Note: the PDK is modified. The flow below ran on IHP SG13G2 with a modified .lib file, in which the cells' delays, pin capacitances and power were randomly rescaled. The results are therefore not those of the original IHP SG13G2. The other PDK files (.lef, .gds, wire RC) are unchanged.

[config.mk]
export PLATFORM = ihp-sg13g2
export DESIGN_NAME = inst_encoder_writer_flat
export DESIGN_NICKNAME = d
export VERILOG_FILES = /design/src/rtl/inst_encoder_writer_if.sv /design/src/rtl/inst_encoder_writer.sv /design/src/flat_wrapper.sv
export SDC_FILE = /design/constraint.sdc
export NUM_CORES = 1
export LEC_CHECK = 0
export ABC_AREA = 1
export BUFFER_PORTS_ARGS = -buffer_cell sg13g2_buf_2
export CAP_MARGIN = 30
export CORE_MARGIN = 22
export CORE_UTILIZATION = 45
export DETAILED_ROUTE_END_ITERATION = 10
export LIB_FILES = /design/modified/sg13g2_stdcell_typ_1p20V_25C.lib
export PLACE_DENSITY = 0.73
export SLEW_MARGIN = 20
export SYNTH_ARGS = -nofsm -noshare
export SYNTH_HDL_FRONTEND = slang
export SYNTH_SLANG_ARGS = --single-unit
[constraint.sdc]
create_clock -name clk -period 2 [get_ports clk]
set_input_delay 0.3 -clock clk [delete_from_list [all_inputs] [get_ports clk]]
set_output_delay 0.3 -clock clk [all_outputs]
set_load 0.01 [all_outputs]
[src/rtl/inst_encoder_writer_if.sv]
// Request/memory-write bundle for inst_encoder_writer: decoded fields in, encoded word out.
interface inst_encoder_writer_if #(
  parameter int INST_WIDTH = 32,
  parameter int IMM_WIDTH  = 64,
  parameter int ADDR_WIDTH = 8
);
  logic                  in_valid;
  logic                  in_ready;
  logic [1:0]            fmt;
  logic [2:0]            funct3;
  logic [6:0]            funct7;
  logic [4:0]            rd;
  logic [4:0]            rs1;
  logic [4:0]            rs2;
  logic [IMM_WIDTH-1:0]  imm;
  logic                  addr_clr;
  logic                  mem_we;
  logic [ADDR_WIDTH-1:0] mem_addr;
  logic [INST_WIDTH-1:0] mem_wdata;
  logic                  err;
  logic [ADDR_WIDTH:0]   wr_count;

  modport master (
    output in_valid, fmt, funct3, funct7, rd, rs1, rs2, imm, addr_clr,
    input  in_ready, mem_we, mem_addr, mem_wdata, err, wr_count
  );

  modport slave (
    input  in_valid, fmt, funct3, funct7, rd, rs1, rs2, imm, addr_clr,
    output in_ready, mem_we, mem_addr, mem_wdata, err, wr_count
  );
endinterface

[src/rtl/inst_encoder_writer.sv]
// Re-encodes decoded I/S/B/R fields into RV64 instruction words and writes them
// sequentially into instruction memory, rejecting out-of-range immediates.
//
// state  | meaning
// IDLE   | in_ready high, waiting for a request
// ENCODE | range check, word registered
// WRITE  | mem_we pulse at the write pointer
// ERR    | err pulse, nothing written
module inst_encoder_writer #(
  parameter int INST_WIDTH = 32,
  parameter int IMM_WIDTH  = 64,
  parameter int ADDR_WIDTH = 8
) (
  input  logic                  clk,
  input  logic                  rst,
  inst_encoder_writer_if.slave  bus
);

  localparam logic [6:0] OP_I = 7'b0000011;
  localparam logic [6:0] OP_S = 7'b0100011;
  localparam logic [6:0] OP_B = 7'b1100011;
  localparam logic [6:0] OP_R = 7'b0110011;

  typedef enum logic [1:0] {IDLE, ENCODE, WRITE, ERR} state_t;

  state_t                state_q, state_d;
  logic [1:0]            fmt_q;
  logic [2:0]            f3_q;
  logic [6:0]            f7_q;
  logic [4:0]            rd_q, rs1_q, rs2_q;
  logic [IMM_WIDTH-1:0]  imm_q;
  logic [INST_WIDTH-1:0] word, wdata_q;
  logic                  range_ok, i_ok, b_ok;
  logic [ADDR_WIDTH-1:0] ptr_q, addr_hold_q;
  logic [ADDR_WIDTH:0]   cnt_q;
  logic                  accept;

  assign accept = (state_q == IDLE) && bus.in_valid;

  // 12-bit (I/S) and 13-bit even (B) signed ranges: upper bits must be pure sign copies
  assign i_ok = (&imm_q[IMM_WIDTH-1:11]) | ~(|imm_q[IMM_WIDTH-1:11]);
  assign b_ok = ((&imm_q[IMM_WIDTH-1:12]) | ~(|imm_q[IMM_WIDTH-1:12])) & ~imm_q[0];

  always_comb begin
    word     = '0;
    range_ok = 1'b1;
    case (fmt_q)
      2'd0: begin
        word     = {imm_q[11:0], rs1_q, f3_q, rd_q, OP_I};
        range_ok = i_ok;
      end
      2'd1: begin
        word     = {imm_q[11:5], rs2_q, rs1_q, f3_q, imm_q[4:0], OP_S};
        range_ok = i_ok;
      end
      2'd2: begin
        word     = {imm_q[12], imm_q[10:5], rs2_q, rs1_q, f3_q, imm_q[4:1], imm_q[11], OP_B};
        range_ok = b_ok;
      end
      default: begin
        word     = {f7_q, rs2_q, rs1_q, f3_q, rd_q, OP_R};
        range_ok = 1'b1;
      end
    endcase
  end

  always_comb begin
    state_d = state_q;
    case (state_q)
      IDLE:    if (bus.in_valid) state_d = ENCODE;
      ENCODE:  state_d = range_ok ? WRITE : ERR;
      WRITE:   state_d = IDLE;
      ERR:     state_d = IDLE;
      default: state_d = IDLE;
    endcase
  end

  always_ff @(posedge clk) begin
    if (rst) begin
      state_q     <= IDLE;
      fmt_q       <= '0;
      f3_q        <= '0;
      f7_q        <= '0;
      rd_q        <= '0;
      rs1_q       <= '0;
      rs2_q       <= '0;
      imm_q       <= '0;
      wdata_q     <= '0;
      ptr_q       <= '0;
      addr_hold_q <= '0;
      cnt_q       <= '0;
    end else begin
      state_q <= state_d;
      if (accept) begin
        fmt_q <= bus.fmt;
        f3_q  <= bus.funct3;
        f7_q  <= bus.funct7;
        rd_q  <= bus.rd;
        rs1_q <= bus.rs1;
        rs2_q <= bus.rs2;
        imm_q <= bus.imm;
      end
      if (state_q == ENCODE && range_ok) wdata_q <= word;
      if (state_q == WRITE) begin
        addr_hold_q <= ptr_q;
        if (~&cnt_q) cnt_q <= cnt_q + 1'b1;
      end
      // clear beats the post-write increment; the write itself already used the old pointer
      if (bus.addr_clr)            ptr_q <= '0;
      else if (state_q == WRITE)   ptr_q <= ptr_q + 1'b1;
    end
  end

  assign bus.in_ready  = (state_q == IDLE);
  assign bus.mem_we    = (state_q == WRITE);
  assign bus.err       = (state_q == ERR);
  assign bus.mem_addr  = (state_q == WRITE) ? ptr_q : addr_hold_q;
  assign bus.mem_wdata = wdata_q;
  assign bus.wr_count  = cnt_q;

endmodule

[src/flat_wrapper.sv]
// flat-port wrapper written by rule: the top's interface ports become plain ports
module inst_encoder_writer_flat 
#(
  parameter int INST_WIDTH = 32,
  parameter int IMM_WIDTH  = 64,
  parameter int ADDR_WIDTH = 8
)
  (clk, rst, bus_in_valid, bus_fmt, bus_funct3, bus_funct7, bus_rd, bus_rs1, bus_rs2, bus_imm, bus_addr_clr, bus_in_ready, bus_mem_we, bus_mem_addr, bus_mem_wdata, bus_err, bus_wr_count);
  inst_encoder_writer_if #(.INST_WIDTH(INST_WIDTH), .IMM_WIDTH(IMM_WIDTH), .ADDR_WIDTH(ADDR_WIDTH)) bus_i ();
  input  logic clk;
  input  logic rst;
  input wire logic [$bits(bus_i.in_valid)-1:0] bus_in_valid;
  input wire logic [$bits(bus_i.fmt)-1:0] bus_fmt;
  input wire logic [$bits(bus_i.funct3)-1:0] bus_funct3;
  input wire logic [$bits(bus_i.funct7)-1:0] bus_funct7;
  input wire logic [$bits(bus_i.rd)-1:0] bus_rd;
  input wire logic [$bits(bus_i.rs1)-1:0] bus_rs1;
  input wire logic [$bits(bus_i.rs2)-1:0] bus_rs2;
  input wire logic [$bits(bus_i.imm)-1:0] bus_imm;
  input wire logic [$bits(bus_i.addr_clr)-1:0] bus_addr_clr;
  output wire logic [$bits(bus_i.in_ready)-1:0] bus_in_ready;
  output wire logic [$bits(bus_i.mem_we)-1:0] bus_mem_we;
  output wire logic [$bits(bus_i.mem_addr)-1:0] bus_mem_addr;
  output wire logic [$bits(bus_i.mem_wdata)-1:0] bus_mem_wdata;
  output wire logic [$bits(bus_i.err)-1:0] bus_err;
  output wire logic [$bits(bus_i.wr_count)-1:0] bus_wr_count;
  assign bus_i.in_valid = bus_in_valid;
  assign bus_i.fmt = bus_fmt;
  assign bus_i.funct3 = bus_funct3;
  assign bus_i.funct7 = bus_funct7;
  assign bus_i.rd = bus_rd;
  assign bus_i.rs1 = bus_rs1;
  assign bus_i.rs2 = bus_rs2;
  assign bus_i.imm = bus_imm;
  assign bus_i.addr_clr = bus_addr_clr;
  assign bus_in_ready = bus_i.in_ready;
  assign bus_mem_we = bus_i.mem_we;
  assign bus_mem_addr = bus_i.mem_addr;
  assign bus_mem_wdata = bus_i.mem_wdata;
  assign bus_err = bus_i.err;
  assign bus_wr_count = bus_i.wr_count;
  inst_encoder_writer #(.INST_WIDTH(INST_WIDTH), .IMM_WIDTH(IMM_WIDTH), .ADDR_WIDTH(ADDR_WIDTH)) u_core (.clk(clk), .rst(rst), .bus(bus_i));
endmodule
[ihp-sg13g2_excerpts/config.mk]
# From ihp-sg13g2/config.mk (excerpt)
# A value set with ?= is a default, which the design's own settings replace.
export DONT_USE_CELLS += \
sg13g2_lgcp_1 \
sg13g2_sighold \
sg13g2_slgcp_1 \
sg13g2_dfrbp_2
export CORE_MARGIN ?= 17.5
export PLACE_DENSITY ?= 0.65
export MIN_ROUTING_LAYER    ?= Metal2
export MAX_ROUTING_LAYER    ?= Metal5
[ihp-sg13g2_excerpts/tech.lef]
# From ihp-sg13g2/lef/sg13g2_tech.lef (excerpt)
LAYER Metal2
  TYPE ROUTING ;
  DIRECTION VERTICAL ;
  PITCH 0.48 ;
  WIDTH 0.20 ;
END Metal2
LAYER Metal3
  TYPE ROUTING ;
  DIRECTION HORIZONTAL ;
  PITCH 0.42 ;
  WIDTH 0.20 ;
END Metal3
LAYER Metal4
  TYPE ROUTING ;
  DIRECTION VERTICAL ;
  PITCH 0.48 ;
  WIDTH 0.20 ;
END Metal4
LAYER Metal5
  TYPE ROUTING ;
  DIRECTION HORIZONTAL ;
  PITCH 0.42 ;
  WIDTH 0.20 ;
END Metal5
# From ihp-sg13g2/lef/sg13g2_stdcell.lef (excerpt)
SITE CoreSite
  CLASS CORE ;
  SIZE 0.48 BY 3.78 ;
END CoreSite
[ihp-sg13g2_excerpts/setRC.tcl]
# From ihp-sg13g2/setRC.tcl (excerpt)
# Resistance in kohm and capacitance in pF, per um of wire. Final timing uses extracted values instead.
set_layer_rc -layer Metal2 -resistance 2.53519E-03 -capacitance 1.69121E-04
set_layer_rc -layer Metal3 -resistance 1.54329E-03 -capacitance 1.82832E-04
set_layer_rc -layer Metal4 -resistance 6.31424E-04 -capacitance 1.66454E-04
set_layer_rc -layer Metal5 -resistance 6.84051E-04 -capacitance 8.57431E-05
set_wire_rc -signal -resistance 2.07259E-03 -capacitance 1.73072E-04
set_wire_rc -clock -resistance 2.48603E-03 -capacitance 1.44812E-04
[ihp-sg13g2_excerpts/modified/cells.lib]
/* modified .lib (not the original values) */
/* Excerpt of the modified library that the flow read. Cells: for some kinds of gate, the type with
   the most instances after synthesis of run 1. Some cells of the worst setup path after layout of
   run 1 are included. Some of that path's arcs have their delay table, with only the index points
   near the path's slews and loads. Further tables are examples, with their first few index points
   only. Other cells, attributes and tables are omitted. */
/* /design/modified/sg13g2_stdcell_typ_1p20V_25C.lib (modified) */
library (sg13g2_stdcell_typ_1p20V_25C) {
  delay_model : table_lookup;
  capacitive_load_unit (1,pf);
  leakage_power_unit : "1pW";
  time_unit : "1ns";
  voltage_unit : "1V";
  input_threshold_pct_fall : 50;
  input_threshold_pct_rise : 50;
  nom_voltage : 1.2;
  output_threshold_pct_fall : 50;
  output_threshold_pct_rise : 50;
  slew_lower_threshold_pct_fall : 20;
  slew_lower_threshold_pct_rise : 20;
  slew_upper_threshold_pct_fall : 80;
  slew_upper_threshold_pct_rise : 80;
  power_lut_template (POWER_7x7ds1) {
    variable_1 : input_transition_time;
    variable_2 : total_output_net_capacitance;
  }
  lu_table_template (TIMING_DELAY_7x7ds1) {
    variable_1 : input_net_transition;
    variable_2 : total_output_net_capacitance;
  }
  power_lut_template (passive_POWER_7x1ds1) {
    variable_1 : input_transition_time;
  }
  cell (sg13g2_a21oi_1) {
    area : 9.072;
    cell_leakage_power : 113.332;
    pin (Y) {
      direction : "output";
      function : "!((A1*A2)+B1)";
      timing () {
        related_pin : "A1";
        timing_sense : negative_unate;
        timing_type : combinational;
        cell_rise (TIMING_DELAY_7x7ds1) {
          index_1 ("0.0186, 0.0966, 0.174");
          index_2 ("0.001, 0.0234, 0.039");
          values ( \
            "0.0703653, 0.268054, 0.403104", \
            "0.108972, 0.316743, 0.452429", \
            "0.130105, 0.357678, 0.49509" \
          );
        }
      }
    }
    pin (A1) {
      direction : "input";
      capacitance : 0.00322489;
    }
    pin (A2) {
      direction : "input";
      capacitance : 0.00326295;
    }
    pin (B1) {
      direction : "input";
      capacitance : 0.00307977;
    }
  }
  cell (sg13g2_and2_1) {
    area : 9.072;
    cell_leakage_power : 187.15;
    pin (X) {
      direction : "output";
      function : "(A*B)";
      timing () {
        related_pin : "A";
        timing_sense : positive_unate;
        timing_type : combinational;
        cell_rise (TIMING_DELAY_7x7ds1) {
          index_1 ("0.0186, 0.0966, 0.174");
          index_2 ("0.001, 0.0234, 0.039");
          values ( \
            "0.0888387, 0.18101, 0.239572", \
            "0.131973, 0.225448, 0.283908", \
            "0.160279, 0.254861, 0.313624" \
          );
        }
      }
    }
    pin (A) {
      direction : "input";
      capacitance : 0.00180522;
    }
    pin (B) {
      direction : "input";
      capacitance : 0.00180065;
    }
  }
  cell (sg13g2_buf_1) {
    area : 7.2576;
    cell_leakage_power : 79.4282;
    pin (X) {
      direction : "output";
      function : "A";
    }
    pin (A) {
      direction : "input";
      capacitance : 0.00187861;
    }
  }
  cell (sg13g2_buf_2) {
    area : 9.072;
    pin (X) {
      direction : "output";
      function : "A";
      timing () {
        related_pin : "A";
        timing_sense : positive_unate;
        timing_type : combinational;
        cell_fall (TIMING_DELAY_7x7ds1) {
          index_1 ("0.0186, 0.0966, 0.174, 0.3294");
          index_2 ("0.001, 0.0468, 0.078");
          values ( \
            "0.0775306, 0.155661, 0.200287", \
            "0.123607, 0.203389, 0.248122", \
            "0.153901, 0.236102, 0.281029", \
            "0.196639, 0.284883, 0.329736" \
          );
        }
      }
    }
    pin (A) {
      direction : "input";
      capacitance : 0.00217399;
    }
  }
  cell (sg13g2_dfrbpq_1) {
    area : 48.9888;
    cell_leakage_power : 413.518;
    pin (Q) {
      direction : "output";
      function : "IQ";
      timing () {
        related_pin : "CLK";
        timing_sense : non_unate;
        timing_type : rising_edge;
        cell_rise (TIMING_DELAY_7x7ds1) {
          index_1 ("0.0186, 0.0966, 0.174");
          index_2 ("0.039, 0.0648");
          values ( \
            "0.238385, 0.303068", \
            "0.272821, 0.337181", \
            "0.295804, 0.360155" \
          );
        }
      }
    }
    pin (CLK) {
      direction : "input";
      capacitance : 0.00271429;
      internal_power () {
        rise_power (passive_POWER_7x1ds1) {
          index_1 ("0.0186, 0.0966");
          values ( \
            "0.0108259, 0.0104473" \
          );
        }
      }
    }
    pin (D) {
      direction : "input";
      capacitance : 0.00139123;
    }
    pin (RESET_B) {
      direction : "input";
      capacitance : 0.00498493;
    }
    ff (IQ,IQN) {
      clear : "RESET_B'";
      clocked_on : "CLK";
      next_state : "D";
    }
  }
  cell (sg13g2_inv_1) {
    area : 5.4432;
    cell_leakage_power : 78.754;
    pin (Y) {
      direction : "output";
      function : "!(A)";
      internal_power () {
        related_pin : "A";
        rise_power (POWER_7x7ds1) {
          index_1 ("0.0186, 0.0966");
          index_2 ("0.001, 0.0234");
          values ( \
            "0.0018676, 0.00240161", \
            "0.00186704, 0.00210435" \
          );
        }
      }
    }
    pin (A) {
      direction : "input";
      capacitance : 0.00223661;
    }
  }
  cell (sg13g2_inv_4) {
    area : 10.8864;
    pin (Y) {
      direction : "output";
      function : "!(A)";
      timing () {
        related_pin : "A";
        timing_sense : negative_unate;
        timing_type : combinational;
        cell_fall (TIMING_DELAY_7x7ds1) {
          index_1 ("0.0966, 0.174");
          index_2 ("0.001, 0.0936, 0.156");
          values ( \
            "0.0278229, 0.102379, 0.135342", \
            "0.0347425, 0.131915, 0.170839" \
          );
        }
      }
    }
    pin (A) {
      direction : "input";
      capacitance : 0.00875246;
    }
  }
  cell (sg13g2_mux2_1) {
    area : 18.144;
    cell_leakage_power : 162.584;
    pin (X) {
      direction : "output";
      function : "(!S*A0)+(S*A1)";
      timing () {
        related_pin : "A0";
        timing_sense : positive_unate;
        timing_type : combinational;
        cell_rise (TIMING_DELAY_7x7ds1) {
          index_1 ("0.0186, 0.0966, 0.174");
          index_2 ("0.001, 0.0234, 0.039");
          values ( \
            "0.0754296, 0.142855, 0.185236", \
            "0.109336, 0.177079, 0.219553", \
            "0.13241, 0.201005, 0.243615" \
          );
        }
      }
    }
    pin (A0) {
      direction : "input";
      capacitance : 0.00266933;
    }
    pin (A1) {
      direction : "input";
      capacitance : 0.00276923;
    }
    pin (S) {
      direction : "input";
      capacitance : 0.0048483;
    }
  }
  cell (sg13g2_nand2_1) {
    area : 7.2576;
    cell_leakage_power : 105.619;
    pin (Y) {
      direction : "output";
      function : "!(A*B)";
      timing () {
        related_pin : "A";
        timing_sense : negative_unate;
        timing_type : combinational;
        cell_rise (TIMING_DELAY_7x7ds1) {
          index_1 ("0.0186, 0.0966, 0.174");
          index_2 ("0.001, 0.0234");
          values ( \
            "0.0311237, 0.118999", \
            "0.0598767, 0.177433", \
            "0.0742256, 0.223732" \
          );
        }
      }
    }
    pin (A) {
      direction : "input";
      capacitance : 0.0026262;
    }
    pin (B) {
      direction : "input";
      capacitance : 0.00271009;
    }
  }
  cell (sg13g2_nor2_1) {
    area : 7.2576;
    cell_leakage_power : 99.5082;
    pin (Y) {
      direction : "output";
      function : "!(A+B)";
      timing () {
        related_pin : "B";
        timing_sense : negative_unate;
        timing_type : combinational;
        cell_rise (TIMING_DELAY_7x7ds1) {
          index_1 ("0.0186, 0.0966");
          index_2 ("0.001, 0.0234");
          values ( \
            "0.034026, 0.161169", \
            "0.0559856, 0.19506" \
          );
        }
        cell_fall (TIMING_DELAY_7x7ds1) {
          index_1 ("0.0966, 0.174, 0.3294");
          index_2 ("0.001, 0.0234, 0.039");
          values ( \
            "0.0414686, 0.11499, 0.150903", \
            "0.0523619, 0.147991, 0.19026", \
            "0.0661144, 0.197337, 0.251814" \
          );
        }
      }
      internal_power () {
        related_pin : "B";
        rise_power (POWER_7x7ds1) {
          index_1 ("0.0186, 0.0966");
          index_2 ("0.001, 0.0234, 0.039");
          values ( \
            "0.00193233, 0.00229375, 0.00229592", \
            "0.00186016, 0.00207464, 0.00210536" \
          );
        }
      }
    }
    pin (A) {
      direction : "input";
      capacitance : 0.00291905;
    }
    pin (B) {
      direction : "input";
      capacitance : 0.0028023;
    }
  }
  cell (sg13g2_nor2_2) {
    area : 10.8864;
    pin (Y) {
      direction : "output";
      function : "!(A+B)";
      timing () {
        related_pin : "B";
        timing_sense : negative_unate;
        timing_type : combinational;
        cell_rise (TIMING_DELAY_7x7ds1) {
          index_1 ("0.0186, 0.0966, 0.174");
          index_2 ("0.001, 0.0234, 0.039, 0.0648");
          values ( \
            "0.0298185, 0.0953445, 0.139176, 0.210971", \
            "0.0495215, 0.127912, 0.172728, 0.245026", \
            "0.0596602, 0.155148, 0.203928, 0.278217" \
          );
        }
      }
    }
    pin (A) {
      direction : "input";
      capacitance : 0.00557119;
    }
    pin (B) {
      direction : "input";
      capacitance : 0.00538015;
    }
  }
  cell (sg13g2_o21ai_1) {
    area : 9.072;
    cell_leakage_power : 159.566;
    pin (Y) {
      direction : "output";
      function : "!((A1+A2)*B1)";
      timing () {
        related_pin : "A1";
        timing_sense : negative_unate;
        timing_type : combinational;
        cell_rise (TIMING_DELAY_7x7ds1) {
          index_1 ("0.0186, 0.0966");
          index_2 ("0.001, 0.0234, 0.039");
          values ( \
            "0.0661731, 0.221391, 0.327674", \
            "0.0943948, 0.253472, 0.360035" \
          );
        }
      }
    }
    pin (A1) {
      direction : "input";
      capacitance : 0.00323669;
    }
    pin (A2) {
      direction : "input";
      capacitance : 0.00320698;
    }
    pin (B1) {
      direction : "input";
      capacitance : 0.00308124;
    }
  }
  cell (sg13g2_tiehi) {
    area : 7.2576;
    cell_leakage_power : 77.2279;
    pin (L_HI) {
      direction : "output";
      function : "1";
    }
  }
  cell (sg13g2_xnor2_1) {
    area : 14.5152;
    cell_leakage_power : 198.662;
    pin (Y) {
      direction : "output";
      function : "!(A^B)";
      timing () {
        related_pin : "A";
        timing_sense : non_unate;
        timing_type : combinational;
        cell_rise (TIMING_DELAY_7x7ds1) {
          index_1 ("0.0186, 0.0966");
          index_2 ("0.001, 0.0234");
          values ( \
            "0.0750666, 0.257253", \
            "0.113074, 0.301645" \
          );
        }
      }
    }
    pin (A) {
      direction : "input";
      capacitance : 0.00416012;
    }
    pin (B) {
      direction : "input";
      capacitance : 0.00376535;
    }
  }
}
Results with the modified .lib:
* Use of the excerpt's cells after synthesis of run 1
Instances and area:
- nor2_1 | number 287, area of all instances 2082.9 um^2
- dfrbpq_1 | number 147, area of all instances 7201.4 um^2
- inv_1 | number 69, area of all instances 375.6 um^2
- buf_1 | number 45, area of all instances 326.6 um^2
- nand2_1 | number 42, area of all instances 304.8 um^2
- mux2_1 | number 15, area of all instances 272.2 um^2
- o21ai_1 | number 5, area of all instances 45.4 um^2
- nor2_2 | number 4, area of all instances 43.5 um^2
- a21oi_1 | number 3, area of all instances 27.2 um^2
- and2_1 | number 2, area of all instances 18.1 um^2
- buf_2 | number 2, area of all instances 18.1 um^2
- xnor2_1 | number 1, area of all instances 14.5 um^2
- inv_4 | number 1, area of all instances 10.9 um^2
- tiehi | number 1, area of all instances 7.3 um^2
- other types (16) | number 242, area of all instances 2438.5 um^2
- total | number 866, area of all instances 13187.0 um^2

* Slew, load and delay along the final worst setup path of run 1
With extracted wires. A load is pins plus wire; the timer also models wire resistance, so a delay can differ from the table's value at that load.
Start of the path: kind register to output, clock arrival at the launching flip-flop 0.4577 ns
Arc by arc:
- dfrbpq_1 | arc CLK -> Q, transitions rise -> rise, input wire delay 0.0000 ns, input transition 0.0349 ns, fanout 8, load 0.0423 pF, arc delay 0.2537 ns
- inv_4 | arc A -> Y, transitions rise -> fall, input wire delay 0.0003 ns, input transition 0.1587 ns, fanout 3, load 0.0133 pF, arc delay 0.0456 ns
- nor2_2 | arc B -> Y, transitions fall -> rise, input wire delay 0.0001 ns, input transition 0.0321 ns, fanout 7, load 0.0370 pF, arc delay 0.1386 ns
- inv_1 | arc A -> Y, transitions rise -> fall, input wire delay 0.0013 ns, input transition 0.1607 ns, fanout 7, load 0.0293 pF, arc delay 0.1410 ns
- buf_2 | arc A -> X, transitions fall -> fall, input wire delay 0.0002 ns, input transition 0.1041 ns, fanout 5, load 0.0235 pF, arc delay 0.1656 ns
- nor2_1 | arc B -> Y, transitions fall -> rise, input wire delay 0.0003 ns, input transition 0.0628 ns, fanout 2, load 0.0104 pF, arc delay 0.1026 ns
- nor2_1 | arc B -> Y, transitions rise -> fall, input wire delay 0.0002 ns, input transition 0.1016 ns, fanout 1, load 0.0061 pF, arc delay 0.0591 ns
- buf_2 | arc A -> X, transitions fall -> fall, input wire delay 0.0000 ns, input transition 0.0402 ns, fanout 1, load 0.0127 pF, arc delay 0.1103 ns
End of the path: arrival time 1.4768 ns, data required time 1.7000 ns, path slack 0.2232 ns

Results with the modified .lib:
==> results.cfg, run 1 <==
[run_status]
run_status = finished, violations left
violations = fanout limit

[critical_path]
critPathLaunchType = flop
worstPathRequired_ns = 1.70
startpoint = u_core.state_q[1]
endpoint_kind = output pin
r2r_end = u_core.bus.mem_wdata[26]
crit_end = bus_mem_addr[7]
reg2reg_slack_ns = 0.26
reg2reg_from = u_core.imm_q[55]
critPathMaxFanout = 8
crit_arrival_ns = 1.48
reg2reg_depth = 11
crit_type = flop to output pin

[power_and_ir_drop]
p_seq_frac = 0.462
p_int_mw = 7.759
ir_worst_vdd_uv = 5393
switchingPower_mw = 1.438
p_leak_nw = 1003
clock_power_share = 0.462
pwr-share-comb = 0.076
power.density_mw_per_mm2 = 531.8
p_sw_frac = 0.1563

[global_route]
use_metal2 = 0.2012
gr-usage-metal3 = 0.1217
grt-ovfl-total = 0
grtUsageTotal = 0.07888
grt_max_degree = 17
grt_pass1_vias = 6461
grt-busiest-layer = Metal2
grt_first_pass_wirelength_um = 41370
antenna_found_initial = 0
metal4_usage = 0.002048

[hold_path]
holdCritPathClass = primary input to flop
holdPathStages = 3

[routing]
drt_iter0_markers = 257
vias = 6170
vias_per_cell = 4.988
wl_um = 26910
firstDrtPassIters = 4
drc = 0
ant_nets = 0
post_drt_wl_per_cell_um = 21.75

[clock_tree]
cts_made_buffers = 49
cts_sinks = 147
insertion_delay_ns = 0.46
cts_root_buffer = buf_8
path_clk_slew_ns = 0.03
clock_path_buffers = 3
cts_tree = built
htreeDepth = 5
cts_setup_buffers = 0

[final_layout]
diodes = 0
drive_gt1_frac = 0.1964
final_cell_mix = nor2_1 (287), buf_2 (151), dfrbpq_1 (147), tiehi (147), nor3_1 (137)
final_net_count = 1321
final_common_cell = nor2_1
syn_to_final_growth_pct = 31.15

[floorplanning]
die_h_um = 215.2
tap-cell-count = 0
initial_utilization = 0.4537
fp.coreArea_mm2 = 0.02907
die_w_um = 215.2
dieArea_mm2 = 0.04630
pin_count = 147
rows = 45

[timing]
tns_ns = 0
rsz0062_at_grt = false
fmax_mhz = 562.8
setup_violations = 0
drv_fanout = 1
hold-worst-slack_ns = 0.03479
slew_headroom = 0.8005
post-route-period-util = 0.8884
drv_slew = 0
final_hold_viol_count = 0
period_minus_slack_ns = 1.777
max_slew.worst_pin.slew_ns = 0.5003
final.setup_skew_ns = 0.008845

[yosys]
synth_area_leaders = dfrbpq_1 (55%), nor2_1 (16%), nor3_1 (9.4%)
synth_cell_types = 30
synth_warnings = 1
synth_seq_cells = 147
synth_cells = 866
post-synth-top-area-cell = dfrbpq_1
syn_area_per_cell_um2 = 15.23
syn_area_mm2 = 0.01319
synth-seq-area-share = 0.5461
synth_top_area_frac = 0.5461

[placed_design]
hpwlAfterDp_um = 21320
portBuffers = 144
gp_congestion = 0.5216

[job]
cap_violations = 0
==> flip-flops by register name, indices dropped and copies added, names as in the netlist <==
signal / count
u_core.fmt_q: 2
u_core.rs1_q: 5
u_core.bus.wr_count: 9
u_core.f7_q: 7
u_core.state_q: 2
u_core.rs2_q: 5
u_core.addr_hold_q: 8
u_core.ptr_q: 8
u_core.imm_q: 64
u_core.bus.mem_wdata: 29
u_core.rd_q: 5
u_core.f3_q: 3
==> kinds of logic after synthesis <==
| kind of cell | Yosys count | share of synthesized area |
|---|---|---|
| muxes | 15 | 0.02064 |
| AOI/OAI and AO/OA | 10 | 0.007427 |
| xor gates and xnor gates | 1 | 0.001101 |
| other | 2 | 0.001101 |
| buffers and inverters | 129 | 0.07017 |
| DFF | 147 | 0.5461 |
| and+or+nand+nor | 562 | 0.3535 |
==> metrics by stage <==
stage,power [mW],cell area (um2),utilization,instances,setup WS [ns]
floorplan,4.717,14250,-,1013,0.7388
CTS,9.250,17280,0.5944,1236,0.1495
global route,9.505,17290,0.5950,1237,0.05241
global placement,4.964,15580,0.5361,1174,0.3163
detailed placement,4.984,15580,0.5361,1174,0.2820
finish,9.198,17290,0.5950,1237,0.2232
==> cells in the mapped netlist (all sizes together) <==
cell type,number
a21oi,4
a22oi,1
and2,2
buf,55
dfrbpq,147
inv,74
mux2,15
nand2,49
nand2b,1
nand3,3
nand4,1
nor2,291
nor2b,39
nor3,148
nor4,28
o21ai,5
tiehi,1
tielo,1
xnor2,1
==> area by class of cell <==
type / count / area, um2
Clock buffer: 62 / 1693
Fill cell: 1595 / 11770
Inverter: 74 / 415.5
Multi-Input combinational cell: 588 / 5046
Sequential cell: 147 / 7201
Tie cell: 149 / 1081
Timing Repair Buffer: 217 / 1858
==> metal layers <==
metal / part of all wire / wire, um / vias to the layer above
Metal5: 0 / 0 / -
Metal4: 0.018 / 494 / 0
Metal3: 0.43 / 11450 / 79
Metal2: 0.56 / 14970 / 2631
Metal1: - / - / 3460
==> worst min path at each step <==
stage,start,endpoint,slack (ns)
floorplan,u_core.rd_q[0],u_core.rd_q[0],0.26
global placement,u_core.rs2_q[1],u_core.rs2_q[1],0.27
detailed placement,u_core.rs2_q[1],u_core.rs2_q[1],0.27
CTS,bus_imm[21],u_core.imm_q[21],0.01
global route,bus_imm[38],u_core.imm_q[38],0.0002
finish,bus_imm[23],u_core.imm_q[23],0.03
==> worst max-delay path, cell delays in order (launching register included) <==
cell	delay (ns)
dfrbpq_1	0.25
inv_4	0.05
nor2_2	0.14
inv_1	0.14
buf_2	0.17
nor2_1	0.10
nor2_1	0.06
buf_2	0.11
==> what timing repair did <==
| action | in CTS | in global routing |
|---|---|---|
| endpoints found under the setup margin | 0 | 1 |
| hold buffers | 0 | 1 |
| endpoints found under the hold margin | 0 | 1 |
| gates resized for setup | 0 | 1 |
==> power by group through the flow <==
stage	sequential, mW	combinational, mW	clock [mW]
3_3_place_gp	4.28	0.680	0
6_report	4.25	0.696	4.25
2_1_floorplan	4.27	0.451	0
5_1_grt	4.27	0.789	4.45
3_5_place_dp	4.29	0.692	0
4_1_cts	4.25	0.697	4.30
(Power assumes the default switching activity.)
==> inputs of run 2 (changes only) <==
Settings changed: REMOVE_ABC_BUFFERS from default to 1.
Clock period 2 ns to 1.8 ns, I/O delays scaled along.
Results with the modified .lib:
==> results.cfg, run 2 (same netlist as run 1, synthesis figures left out) <==
[critical_path]
reg2reg_depth = 11
crit_arrival_ns = 1.35
critPathLaunchType = flop
crit_type = flop to output pin
endpoint_kind = output pin
reg2reg_slack_ns = 0.20
worstPathRequired_ns = 1.53
critPathMaxFanout = 8

[final_layout]
largest_reg_flops = 64
final_cell_mix = nor2_1 (287), buf_2 (161), dfrbpq_1 (147), tiehi (147), nor3_1 (137)
drive_gt1_frac = 0.2020
final_net_count = 1361
regMostFlops = u_core.imm_q
diodes = 0
final_common_cell = nor2_1
syn_to_final_growth_pct = 35.64
fillers = 1554
finalInstanceArea_mm2 = 0.01789

[floorplanning]
tap-cell-count = 0
initial_utilization = 0.4537
die_w_um = 215.2
die_h_um = 215.2
fp.coreArea_mm2 = 0.02907
rows = 45
dieArea_mm2 = 0.04630
pin_count = 147

[power_and_ir_drop]
ir_worst_vdd_uv = 4400
power.density_mw_per_mm2 = 574.9
p_leak_nw = 960.6

[global_route]
antenna_found_initial = 0
grt_max_degree = 17
grtUsageTotal = 0.08127
gr-usage-metal3 = 0.1265
grt-ovfl-total = 0
use_metal2 = 0.2078
grt-busiest-layer = Metal2
grt_first_pass_wirelength_um = 43190
metal4_usage = 0
grt_pass1_vias = 6708

[clock_tree]
cts_root_buffer = buf_8
clock_path_buffers = 3
cts_sinks = 147
cts_tree = built
cts_made_buffers = 49
path_clk_slew_ns = 0.04
htreeDepth = 5
insertion_delay_ns = 0.46

[timing]
setup_violations = 0
worst_slack_ns = 0.1819
fmax_mhz = 618.0
max_slew.worst_pin.slew_ns = 0.4495
final_hold_viol_count = 0
drv_slew = 0
post-route-period-util = 0.8989
period_minus_slack_ns = 1.618
drv_fanout = 1
hold-worst-slack_ns = 0.01925
slew_headroom = 0.8207
final.setup_skew_ns = 0.005806

[run_status]
violations = fanout limit
run_status = finished, violations left

[routing]
ant_nets = 0
vias = 6401
drc = 0
firstDrtPassIters = 4
vias_per_cell = 5.013
drt_iter0_markers = 260
wl_um = 27600
post_drt_wl_per_cell_um = 21.61

[placed_design]
placed_area_mm2 = 0.01565
gp_congestion = 0.5209
portBuffers = 144
hpwlAfterDp_um = 21350
place_ws_ns = 0.08072

[hold_path]
holdPathStages = 3
holdCritPathClass = primary input to flop

[job]
cap_violations = 0
run 2: timing repair:
action                                  in CTS  in global routing
hold buffers                                26                  1
pin swaps                                    0                  2
hold endpoints to repair                    26                  1
setup buffers                                0                  6
endpoints found under the setup margin       1                 32
resized for setup                            1                 17
run 2: layer usage:
metal	vias up	part of all wire	routed length, um
Metal4	0	0.016	446
Metal1	3545	-	-
Metal2	2784	0.55	15120
Metal5	-	0	0
Metal3	72	0.44	12030
run 2: final cells by class:
| class | count | area [um2] | share of cell area |
|---|---|---|---|
| Inverter | 74 | 415.5 | 0.02323 |
| Tie cell | 149 | 1081 | 0.06046 |
| Clock buffer | 62 | 1693 | 0.09464 |
| Multi-Input combinational cell | 588 | 5062 | 0.2830 |
| Sequential cell | 147 | 7201 | 0.4026 |
| Timing Repair Buffer | 257 | 2433 | 0.1360 |
run 2: path summary, 6_finish.rpt:
path                                                 end               from
worst max register to register  u_core.bus.mem_wdata[22]   u_core.imm_q[47]
worst min-delay path                    u_core.imm_q[35]        bus_imm[35]
worst max-delay path                     bus_mem_addr[0]  u_core.state_q[1]
worst min register to register            u_core.rd_q[0]     u_core.rd_q[0]
run 2: critical path, cell delays in order, from the launching register on:
cell and delay (ns):
dfrbpq_1 0.20, inv_4 0.04, nor2_2 0.09, inv_1 0.10, buf_2 0.17, a21oi_2 0.15, inv_1 0.04, buf_2 0.10
run 2: where the power goes:
group	switching (mW)	total, mW	internal, mW
Clock	1.07	4.72	3.64
Combinational	0.447	0.849	0.402
Sequential	0.0910	4.72	4.63
run 2: stage by stage:
stage / total power [mW] / utilization / setup TNS (ns) / cells
after global placement: 5.527 / 0.5384 / 0 / 1183
after floorplan: 5.213 / - / -185.92 / 958
after detailed placement: 5.547 / 0.5384 / 0 / 1183
final: 10.28 / 0.6154 / 0 / 1277
after CTS: 10.31 / 0.6113 / 0 / 1271
after global routing: 10.61 / 0.6154 / -0.01813 / 1277
==> inputs of run 3 (changes only) <==
Settings changed: CTS_CLUSTER_SIZE from default to 5, PLACE_DENSITY 0.73 to 0.65.
Results with the modified .lib:
==> results.cfg, run 3 (same netlist as run 1, synthesis figures left out) <==
[critical_path]
reg2reg_depth = 11
crit_chain = inv_4 -> nor2_2 -> inv_2 -> buf_2 -> a21oi_2 -> inv_1 -> buf_2
crit_buf_inv = 5
critPathLaunchType = flop
crit_type = flop to output pin
reg2reg_from = u_core.imm_q[47]
critPathMaxFanout = 7
critPathSlowestCell = dfrbpq_2
crit_path_frequent_cell = buf_2
crit_family = buffers and inverters
crit_arrival_ns = 1.34
cp_slowest_stage_delay_ns = 0.21
endpoint_kind = output pin
r2r_end = u_core.bus.mem_wdata[10]
worstPathRequired_ns = 1.53
reg2reg_slack_ns = 0.22

[clock_tree]
cts_sinks = 147
htreeDepth = 5
insertion_delay_ns = 0.45
clock_path_buffers = 3
path_clk_slew_ns = 0.03
cts_made_buffers = 49
cts_tree = built
cts_root_buffer = buf_8

[final_layout]
regMostFlops = u_core.imm_q
final_common_cell = nor2_1
syn_to_final_growth_pct = 36.98
drive_gt1_frac = 0.1966
fin_util = 0.6215
diodes = 0
final_cell_mix = nor2_1 (287), buf_2 (154), tiehi (147)
final_net_count = 1371
largest_reg_flops = 64

[power_and_ir_drop]
p_leak_nw = 949.3
total_power_mw = 10.30
ir_worst_vdd_uv = 10500
power.density_mw_per_mm2 = 570.4

[run_status]
run_status = finished, violations left
violations = fanout limit

[routing]
vias_per_cell = 4.932
wl_um = 27340
drt_iter0_markers = 250
post_drt_wl_per_cell_um = 21.24
firstDrtPassIters = 5
ant_nets = 0
vias = 6348
drc = 0

[floorplanning]
rows = 45
die_h_um = 215.2
initial_utilization = 0.4537
die_w_um = 215.2
dieArea_mm2 = 0.04630
tap-cell-count = 0
pin_count = 147
fp.coreArea_mm2 = 0.02907

[global_route]
grt_max_degree = 17
grt_pass1_vias = 6629
antenna_found_initial = 0
grt_first_pass_wirelength_um = 42790
grtUsageTotal = 0.08063
grt-ovfl-total = 0

[hold_path]
holdPathStages = 3
holdCritPathClass = primary input to flop
min_to = u_core.fmt_q[0]
min_from = bus_fmt[0]

[timing]
slew_headroom = 0.8173
drv_fanout = 1
setup_violations = 0
period_minus_slack_ns = 1.614
tns_ns = 0
final.setup_skew_ns = 0.004350
fmax_mhz = 619.5
drv_slew = 0
final_hold_viol_count = 0
post-route-period-util = 0.8968
max_slew.worst_pin.slew_ns = 0.4582

[placed_design]
gp_congestion = 0.5223
portBuffers = 144
hpwlAfterDp_um = 21150

[job]
cap_violations = 0
[run 3: where the power goes]
part	internal (mW)	switching, mW
Combinational	0.418	0.437
Clock	3.64	1.08
Sequential	4.63	0.0938
Total	8.69	1.61
[run 3: area by class of cell]
type / instances / area [um2]
Fill cell: 1565 / 11000
Inverter: 74 / 417.3
Timing Repair Buffer: 267 / 2618
Tie cell: 149 / 1081
Multi-Input combinational cell: 588 / 5051
Sequential cell: 147 / 7203
Clock buffer: 62 / 1693
[run 3: worst reg2reg max path, delay by kind of cell, from the launching register on]
kind / cells / stage delay (ns)
compound gates: 1 / 0.13
flops: 1 / 0.17
buf+inv: 2 / 0.37
simple gates: 8 / 0.81
[run 3: metrics by stage]
step	cell area, um2	std cells	hold slack (ns)	setup WS [ns]
2_1_floorplan	13740	958	0.2547	-2.018
3_3_place_gp	15640	1183	0.2661	0.1418
3_5_place_dp	15640	1183	0.2694	0.1147
4_1_cts	17910	1280	0.00003506	0.04398
5_1_grt	18060	1287	0.0001970	-0.006385
6_report	18060	1287	0.02146	0.1858
[run 3: worst max path at each step]
stage                               end         startpoint  cells after the start  slack [ns]
3_3_place_gp   u_core.bus.mem_wdata[10]   u_core.imm_q[47]                     13        0.14
3_5_place_dp   u_core.bus.mem_wdata[19]   u_core.imm_q[47]                     11        0.11
5_1_grt         u_core.bus.mem_wdata[8]   u_core.imm_q[47]                     12      -0.006
2_1_floorplan            u_core.f3_q[0]  u_core.state_q[1]                      5       -2.02
4_1_cts                 bus_mem_addr[0]  u_core.state_q[1]                      7        0.04
6_report                bus_mem_addr[0]  u_core.state_q[1]                      7        0.19
[run 3: timing repair]
item                       CTS  global route
pin swaps                    0             1
hold endpoints to repair    35             4
resized for setup            2            19
hold buffers                35             4
setup endpoints to repair    1            32
setup buffers                0             3
[run 3: per-layer routing]
layer   track usage  up-vias  wire (um)
Metal5            0        -          0
Metal4    0.0004876        0        537
Metal1            -     3559          -
Metal2       0.2120     2711      15350
Metal3       0.1207       78      11450
